## src/rtl/bus_select_arbiter.sv

```systemverilog
// Round-robin owner selection for the shared 32-bit datapath mux.
// Drives mux select, a valid/ready beat window and a turnaround cycle between owners.
module bus_select_arbiter #(
    parameter int NREQ      = 8,
    parameter int MAX_BURST = 16
) (
    input  logic            Clk,
    input  logic            Reset,
    input  logic [NREQ-1:0] Req,
    input  logic [NREQ-1:0] Last,
    input  logic            BusReady,
    output logic [NREQ-1:0] Grant,
    output logic [2:0]      MuxSel,
    output logic            BusValid,
    output logic            Busy
);

    localparam int CW = $clog2(MAX_BURST + 1);

    typedef enum logic [1:0] {
        IDLE,
        OWN,
        TURN
    } state_t;

    state_t          state;
    state_t          state_n;
    logic [NREQ-1:0] grant_n;
    logic [2:0]      sel_n;
    logic [2:0]      ptr;
    logic [2:0]      ptr_n;
    logic [2:0]      win;
    logic            found;
    logic            busy_n;
    logic [CW-1:0]   count;
    logic [CW-1:0]   count_n;
    logic [7:0]      req8;
    logic [7:0]      last8;
    logic            own_req;
    logic            own_last;
    logic            accept;
    logic            at_max;

    function automatic logic [2:0] wrap(input logic [3:0] v);
        return (v >= 4'(NREQ)) ? 3'(v - 4'(NREQ)) : v[2:0];
    endfunction

    assign req8     = 8'(Req);
    assign last8    = 8'(Last);
    assign own_req  = req8[MuxSel];
    assign own_last = last8[MuxSel];
    assign BusValid = (state == OWN) && own_req && !Reset;
    assign accept   = BusValid && BusReady;
    assign at_max   = (count + 1'b1) == CW'(MAX_BURST);

    // First requester at or above the pointer, wrapping modulo NREQ.
    always_comb begin
        win   = '0;
        found = 1'b0;
        for (int i = 0; i < NREQ; i++) begin
            if (!found && req8[wrap({1'b0, ptr} + 4'(i))]) begin
                win   = wrap({1'b0, ptr} + 4'(i));
                found = 1'b1;
            end
        end
    end

    always_comb begin
        state_n = state;
        grant_n = Grant;
        sel_n   = MuxSel;
        busy_n  = Busy;
        ptr_n   = ptr;
        count_n = count;
        unique case (state)
            IDLE: begin
                if (found) begin
                    state_n = OWN;
                    grant_n = {{(NREQ-1){1'b0}}, 1'b1} << win;
                    sel_n   = win;
                    busy_n  = 1'b1;
                    ptr_n   = wrap({1'b0, win} + 4'd1);
                    count_n = '0;
                end
            end
            OWN: begin
                if (!own_req) begin
                    state_n = TURN;
                    grant_n = '0;
                    busy_n  = 1'b0;
                end else if (accept) begin
                    count_n = count + 1'b1;
                    if (own_last || at_max) begin
                        state_n = TURN;
                        grant_n = '0;
                        busy_n  = 1'b0;
                    end
                end
            end
            TURN: begin
                // MuxSel keeps the previous owner so the mux never glitches.
                state_n = IDLE;
                count_n = '0;
            end
            default: begin
                state_n = IDLE;
            end
        endcase
    end

    always_ff @(posedge Clk or posedge Reset) begin
        if (Reset) begin
            state  <= IDLE;
            Grant  <= '0;
            MuxSel <= '0;
            Busy   <= 1'b0;
            ptr    <= '0;
            count  <= '0;
        end else begin
            state  <= state_n;
            Grant  <= grant_n;
            MuxSel <= sel_n;
            Busy   <= busy_n;
            ptr    <= ptr_n;
            count  <= count_n;
        end
    end

endmodule

```

## config.mk

```make
export PLATFORM = ihp-sg13g2
export DESIGN_NAME = bus_select_arbiter
export DESIGN_NICKNAME = d
export VERILOG_FILES = /design/src/rtl/bus_select_arbiter.sv
export SDC_FILE = /design/constraint.sdc
export NUM_CORES = 1
export LEC_CHECK = 0
export ABC_AREA = 1
export BUFFER_PORTS_ARGS = -buffer_cell sg13g2_buf_4
export CAP_MARGIN = 20
export CORE_MARGIN = 18
export CORE_UTILIZATION = 53
export CTS_CLUSTER_SIZE = 5
export DETAILED_ROUTE_END_ITERATION = 10
export HOLD_SLACK_MARGIN = 0.03
export PLACE_DENSITY = 0.86
export SYNTH_ARGS = -nofsm -noshare
export SYNTH_HDL_FRONTEND = slang
export SYNTH_SLANG_ARGS = --single-unit
```

## constraint.sdc

```tcl
create_clock -name Clk -period 1.7 [get_ports Clk]
set_clock_uncertainty 0.1 [all_clocks]
set_input_delay 0 -clock Clk [delete_from_list [all_inputs] [get_ports Clk]]
set_output_delay 0 -clock Clk [all_outputs]
set_load 0.05 [all_outputs]
```

==> metrics.md, run 1 <==
| Metric | Value |
|---|---|
| CTS Buf Count | `5` |
| Top cell type's share of synthesized area | `32.2%` |
| Levels on crit path | `14` |
| Syn Area/Cell | `11.4 um2` |
| P&R area growth vs syn | `42.5%` |
| Gr busiest metal | `Metal2` |
| Fill count | `215` |
| Largest stage delay, worst path | `270 ps` |
| Die width | `115 um` |
| Synth Warn # | `1` |
| WL/cell | `22.5 um` |
| Via-to-Cell Ratio | `5.98` |
| Most frequent cells after synthesis | `nand2_1 (83), inv_1 (43), nor2_1 (33)` |
| Clk slew on worst S/H paths | `50 ps` |
| PnR worst setup slack | `-421 ps` |
| Final Max Tran Viols | `0` |
| Skew-Pair Late Insertion Delay | `190 ps` |
| CTS root buffer | `buf_4` |
| Ports | `32` |
| H-tree depth | `2` |
| Initial Util | `56.2%` |
| Top delay family on crit path | `simple AND/OR/NAND/NOR gates` |
| Final instance area | `0.00476 mm2` |
| Reg-to-Reg End | `count[4]$_DFFE_PP0P_` |
| Top-count cell post-synth | `nand2_1` |
| Final period util | `125%` |
| TAP cells | `0` |
| Syn Nets | `313` |
| CP most frequent cell | `o21ai_1` |
| Metal4 GRT Util | `0%` |
| Crit-path cells | `xor2_1 -> buf_2 -> nand2_1 -> o21ai_1 -> buf_1 -> nor2_2 -> inv_1 -> o21ai_1 -> nor4_2 -> nand2_2 -> buf_1 -> nand2_2 -> a21oi_1 -> o21ai_1` |
| RSZ-0062 raised after global routing | `true` |
| GR Util All Layers | `7.67%` |
| Register bit total from synthesis | `22` |
| Drt pass-1 iters | `4` |
| Worst EP arrival | `2070 ps` |
| Initial DRC count | `301` |
| Grt ovf | `0` |
| First-pass GRT wire length | `12.2 mm` |
| F_max | `0.471 GHz` |
| Post-synth cell types | `31` |
| Largest net degree at the start of global routing | `9` |
| Area after DPL | `0.00415 mm2` |
| Hold/Removal Path Class | `in2reg` |
| R2R Path Start | `ptr[0]$_DFFE_PP0P_` |
| CP max-delay cell | `dfrbpq_2` |
| Core area | `0.00595 mm2` |
| Drt total wl | `9.30 mm` |
| Register Area | `0.00109 mm2` |
| CTS tree | `built` |
| CTS sink cnt | `22` |
| Via Count | `2,474` |
| Die area | `0.0133 mm2` |
| Setup crit end kind | `flop` |
| Crit path buffers/inverters | `4` |
| Reg2reg path depth | `14` |
| Proportion of layout cells with a drive suffix above 1 | `31.4%` |
| Number of antenna violations at the first check in global routing | `0` |
| Hold endpoint | `state[0]$_DFFE_PP0P_` |
| Setup Viol. Count Final | `22` |
| Sequential cell area fraction in the yosys report | `32.2%` |
| Status | `finished with violations` |
| Metal3 usage | `11.1%` |
| Fin nets | `433` |
| Max-cap violations | `0` |
| Multi-input logic area | `0.00204 mm2` |
| Main synth FF type | `dfrbpq_1` |
| Worst Tran Pin Value | `240 ps` |
| Gate count after technology mapping | `294` |
| Max-fanout violation count | `0` |
| Setup TNS | `-7680 ps` |
| Buffer depth of the longest clock path | `2` |
| Final Critical Period | `2120 ps` |
| Crit path required time | `1650 ps` |
| Hold path depth | `5` |
| Die Ht | `115 um` |
| Metal2 Usage GRT | `20.9%` |
| DR DRC count | `0` |
| Vias in the first global route | `2,031` |
| Fin. Hold Viols | `0` |
| CP Max Fanout | `7` |
| Netlist Area Pre-Place | `0.00334 mm2` |
| Hpwl dp | `5.74 mm` |
| Largest area contributor in the netlist | `dfrbpq_1` |
| # diodes | `0` |
| Top post-synthesis cells by area | `dfrbpq_1 (32%), nand2_1 (18%), nor2_1 (7.2%)` |
| CP Launch Type | `flop` |
| Min-delay src | `Req[1]` |
| Worst R2R Setup Slack | `-420 ps` |
| # rows | `20` |
| Rel. slew slack | `90.4%` |
| Port bufs | `31` |
| Violated checks | `setup timing` |
| Placer Congestion | `0.507` |
| Final ANT Viol Nets | `0` |
| Fin Hold WS | `140 ps` |
| CP Class | `reg2reg` |
[worst register-to-register path, stage delays in order, from the launching register on]
cell	delay, ps
dfrbpq_2	270
xor2_1	160
buf_2	150
nand2_1	120
o21ai_1	130
buf_1	130
nor2_2	40
inv_1	50
o21ai_1	110
nor4_2	240
nand2_2	120
buf_1	100
nand2_2	70
a21oi_1	70
o21ai_1	120
[kinds of logic after synthesis]
| kind of cell | Yosys count | share of synthesized area [%] |
|---|---|---|
| buf+inv | 53 | 11.3 |
| simple gates | 167 | 41.0 |
| xor+xnor | 4 | 1.74 |
| compound gates | 48 | 13.7 |
| flops | 22 | 32.2 |
[sequential cells by signal (all words and copies together), names as in the netlist]
register and cells:
Grant 8, MuxSel 3, ptr 3, Busy 1
count 5, state 2
[metal layers]
| layer | vias to the layer above | routed length, um |
|---|---|---|
| Metal1 | 1185 | - |
| Metal2 | 1108 | 4570 |
| Metal3 | 177 | 3670 |
| Metal4 | 4 | 1050 |
| Metal5 | - | 7 |
[final cells by class]
| class | count | area share (%) |
|---|---|---|
| clock buffer | 5 | 1.52 |
| clock inverter | 2 | 0.229 |
| inverter | 47 | 6.06 |
| timing repair buffer | 119 | 26.4 |
| sequential | 22 | 22.8 |
| multi-input combinational | 219 | 42.9 |
[worst max-delay path by stage]
stage | start | end | slack [ps]
6_report | ptr[0]$_DFFE_PP0P_ | count[4]$_DFFE_PP0P_ | -420
5_1_grt | ptr[0]$_DFFE_PP0P_ | ptr[2]$_DFFE_PP0P_ | -570
4_1_cts | ptr[0]$_DFFE_PP0P_ | Grant[5]$_DFFE_PP0P_ | -110
3_5_place_dp | ptr[0]$_DFFE_PP0P_ | ptr[1]$_DFFE_PP0P_ | -140
3_3_place_gp | ptr[0]$_DFFE_PP0P_ | Grant[5]$_DFFE_PP0P_ | -80
2_1_floorplan | ptr[0]$_DFFE_PP0P_ | ptr[2]$_DFFE_PP0P_ | 0.09
[placed cells by master (no fill, tap or decap), types with 18 or more instances in the layout]
master,synthesis,final
buf_1,1,65
buf_4,2,37
dfrbpq_1,22,18
inv_1,43,39
nand2_1,83,57
nand2_2,5,31
nand3_1,26,26
nor2_1,33,21
o21ai_1,25,25
[per-stage QoR]
step                worst slack, ps  cells  util [%]
finish                         -421    414      80.0
global route                   -569    414      80.0
CTS                            -113    395      73.6
detailed placement             -137    379      69.7
global placement              -83.2    379      69.7
floorplan                    0.0894    294         -
[timing repair]
item	in CTS	in global routing
hold endpoints to repair	3	0
setup buffers	8	20
endpoints found under the setup margin	21	22
resized for setup	21	49
pin swaps	14	21
hold buffers	1	0
Power of run 1 is left out: the tool's default activity adds up to more than one toggle a clock period on the data nets, which glitch-free logic cannot reach.
==> run 2, diff against run 1 <==
--- a/config.mk
+++ b/config.mk
@@ -6,14 +6,15 @@
 export NUM_CORES = 1
 export LEC_CHECK = 0
 export ABC_AREA = 1
-export BUFFER_PORTS_ARGS = -buffer_cell sg13g2_buf_4
 export CAP_MARGIN = 20
 export CORE_MARGIN = 18
-export CORE_UTILIZATION = 53
+export CORE_UTILIZATION = 58
 export CTS_CLUSTER_SIZE = 5
 export DETAILED_ROUTE_END_ITERATION = 10
+export DONT_BUFFER_PORTS = 1
 export HOLD_SLACK_MARGIN = 0.03
 export PLACE_DENSITY = 0.86
+export SKIP_LAST_GASP = 1
 export SYNTH_ARGS = -nofsm -noshare
 export SYNTH_HDL_FRONTEND = slang
 export SYNTH_SLANG_ARGS = --single-unit
==> metrics.md, run 2 (synthesis gave the netlist of run 1 again) <==
| Metric | Value |
|---|---|
| Fin nets | `414 (was 433)` |
| Status | `finished with violations (unchanged)` |
| Port bufs | `0 (was 31)` |
| Final ANT Viol Nets | `0 (unchanged)` |
| Area after DPL | `0.00373 mm2 (was 0.00415 mm2)` |
| Hold endpoint | `state[0]$_DFFE_PP0P_ (unchanged)` |
| Cells after DPL | `349 (was 379)` |
| Hold path depth | `4 (was 5)` |
| Fin. Hold Viols | `0 (unchanged)` |
| Worst Tran Pin Value | `295 ps (was 240 ps)` |
| CP max-delay cell | `dfrbpq_2 (unchanged)` |
| CTS sink cnt | `22 (unchanged)` |
| Die width | `112 um (was 115 um)` |
| Placer Congestion | `0.454 (was 0.507)` |
| Die Ht | `112 um (was 115 um)` |
| TAP cells | `0 (unchanged)` |
| # rows | `19 (was 20)` |
| Proportion of layout cells with a drive suffix above 1 | `18.9% (was 31.4%)` |
| Largest net degree at the start of global routing | `9 (unchanged)` |
| Fin Hold WS | `104 ps (was 140 ps)` |
| Hold/Removal Path Class | `in2reg (unchanged)` |
| P&R area growth vs syn | `27.6% (was 42.5%)` |
| Worst EP arrival | `1980 ps (was 2070 ps)` |
| Core area | `0.00541 mm2 (was 0.00595 mm2)` |
| Reg2reg path depth | `16 (was 14)` |
| Reg-to-Reg End | `Grant[7]$_DFFE_PP0P_ (was count[4]$_DFFE_PP0P_)` |
| Biggest regs | `Grant (8), count (5) (unchanged)` |
| Ports | `32 (unchanged)` |
| Largest register by flop count | `Grant (unchanged)` |
| Rel. slew slack | `88.2% (was 90.4%)` |
| Die area | `0.0125 mm2 (was 0.0133 mm2)` |
| Fin cells | `396 (was 414)` |
| Drt total wl | `9.61 mm (was 9.30 mm)` |
| CP Launch Type | `flop (unchanged)` |
| Max-fanout violation count | `0 (unchanged)` |
| Drt pass-1 iters | `4 (unchanged)` |
| Largest stage delay, worst path | `260 ps (was 270 ps)` |
| Fill count | `204 (was 215)` |
| Final Critical Period | `2010 ps (was 2120 ps)` |
| Hpwl dp | `5.83 mm (was 5.74 mm)` |
| Number of antenna violations at the first check in global routing | `0 (unchanged)` |
| CP Class | `reg2reg (unchanged)` |
| Max FFs per register | `8 (unchanged)` |
| Setup Viol. Count Final | `22 (unchanged)` |
| Buffer depth of the longest clock path | `2 (unchanged)` |
| Initial Util | `61.7% (was 56.2%)` |
| Grt ovf | `0 (unchanged)` |
| CP Max Fanout | `8 (was 7)` |
| WL/cell | `24.3 um (was 22.5 um)` |
| Crit path required time | `1660 ps (was 1650 ps)` |
| Most frequent cells in the layout | `buf_1 (81), nand2_1 (69), inv_1 (42) (was buf_1 (65), nand2_1 (57), inv_1 (39))` |
| F_max | `0.496 GHz (was 0.471 GHz)` |
| CTS tree | `built (unchanged)` |
| H-tree depth | `2 (unchanged)` |
| Max-cap violations | `0 (unchanged)` |
| Worst R2R Setup Slack | `-310 ps (was -420 ps)` |
| Crit path buffers/inverters | `4 (unchanged)` |
| Initial DRC count | `251 (was 301)` |
| R2R Path Start | `ptr[0]$_DFFE_PP0P_ (unchanged)` |
| Skew-Pair Late Insertion Delay | `190 ps (about the same)` |
| Crit-path cells | `xor2_1 -> buf_8 -> nand2_1 -> o21ai_1 -> nor2_2 -> nor2_2 -> buf_2 -> buf_1 -> nand3_1 -> nand2_1 -> nor2_1 -> nand3_1 -> nor2b_2 -> nand2_2 -> buf_2 -> o21ai_1 (was xor2_1 -> buf_2 -> nand2_1 -> o21ai_1 -> buf_1 -> nor2_2 -> inv_1 -> o21ai_1 -> nor4_2 -> nand2_2 -> buf_1 -> nand2_2 -> a21oi_1 -> o21ai_1)` |
| CTS root buffer | `buf_4 (unchanged)` |
| Final period util | `118% (was 125%)` |
| Vias in the first global route | `2,079 (was 2,031)` |
| GR Util All Layers | `8.85% (was 7.67%)` |
| Via Count | `2,506 (was 2,474)` |
| Final instance area | `0.00427 mm2 (was 0.00476 mm2)` |
| DR DRC count | `0 (unchanged)` |
| Top delay family on crit path | `simple AND/OR/NAND/NOR gates (unchanged)` |
| CTS Buf Count | `5 (unchanged)` |
| Setup crit end kind | `flop (unchanged)` |
| # diodes | `0 (unchanged)` |
| Commonest non-fill, non-tap cell in the layout | `buf_1 (unchanged)` |
| Violated checks | `setup timing (unchanged)` |
| Min-delay src | `Req[1] (unchanged)` |
| First-pass GRT wire length | `12.5 mm (was 12.2 mm)` |
| PnR worst setup slack | `-314 ps (was -421 ps)` |
| RSZ-0062 raised after global routing | `true (unchanged)` |
| Via-to-Cell Ratio | `6.33 (was 5.98)` |
| Clk slew on worst S/H paths | `50 ps (about the same)` |
| Final Max Tran Viols | `0 (unchanged)` |
==> run 2: cell types whose count changed in the layout (fill, tap and decap cells not counted), sizes merged <==
cell,delta
buf,-19
dlygate4sd3,+1
==> run 2: worst reg2reg max path, stage by stage, from the launching register on <==
cell,delay [ps]
dfrbpq_2,260
xor2_1,250
buf_8,140
nand2_1,60
o21ai_1,80
nor2_2,70
nor2_2,70
buf_2,100
buf_1,80
nand3_1,90
nand2_1,60
nor2_1,40
nand3_1,40
nor2b_2,170
nand2_2,90
buf_2,90
o21ai_1,80
==> run 2: metal layers <==
metal / up-vias / GRT usage, % / wire, um
Metal3: 227 / 12.6 / 3640
Metal1: 1145 / - / -
Metal4: 0 / 0.890 / 1540
Metal2: 1134 / 23.4 / 4430
Metal5: - / 0 / 0
==> run 2: how the worst max path moves through the flow <==
stage                     cells after the start              endpoint  slack (ps)                from
after CTS                                    17    ptr[2]$_DFFE_PP0P_        -100  ptr[0]$_DFFE_PP0P_
after floorplan                              17    ptr[2]$_DFFE_PP0P_        0.09  ptr[0]$_DFFE_PP0P_
final                                        16  Grant[7]$_DFFE_PP0P_        -310  ptr[0]$_DFFE_PP0P_
after detailed placement                     16    ptr[2]$_DFFE_PP0P_        -140  ptr[0]$_DFFE_PP0P_
after global routing                         19    ptr[2]$_DFFE_PP0P_        -470  ptr[0]$_DFFE_PP0P_
after global placement                       16    ptr[1]$_DFFE_PP0P_         -70  ptr[0]$_DFFE_PP0P_
==> run 2: stage by stage <==
step | TNS (ps) | utilization (%) | setup slack, ps
3_5_place_dp | -1900 | 68.9 | -141
6_report | -5920 | 78.8 | -314
3_3_place_gp | -319 | 68.9 | -66.2
5_1_grt | -8640 | 78.8 | -472
2_1_floorplan | 0 | - | 0.0894
4_1_cts | -1390 | 75.0 | -99.1
==> run 2: area by class of cell <==
class / instances / area (um2) / area share (%)
inverter: 47 / 279 / 6.55
timing repair buffer: 100 / 826 / 19.4
sequential: 22 / 1090 / 25.4
clock inverter: 2 / 10.9 / 0.255
clock buffer: 6 / 79.8 / 1.87
multi-input combinational: 219 / 1980 / 46.5
==> run 2: what timing repair did <==
action                     CTS  global route
hold endpoints to repair     7             0
gates cloned                 0             0
hold buffers                 2             0
setup buffers               20            18
pin swaps                    4            36
gates resized for setup     15            23
setup endpoints to repair   20            22
Power of run 2 is left out for the same reason.
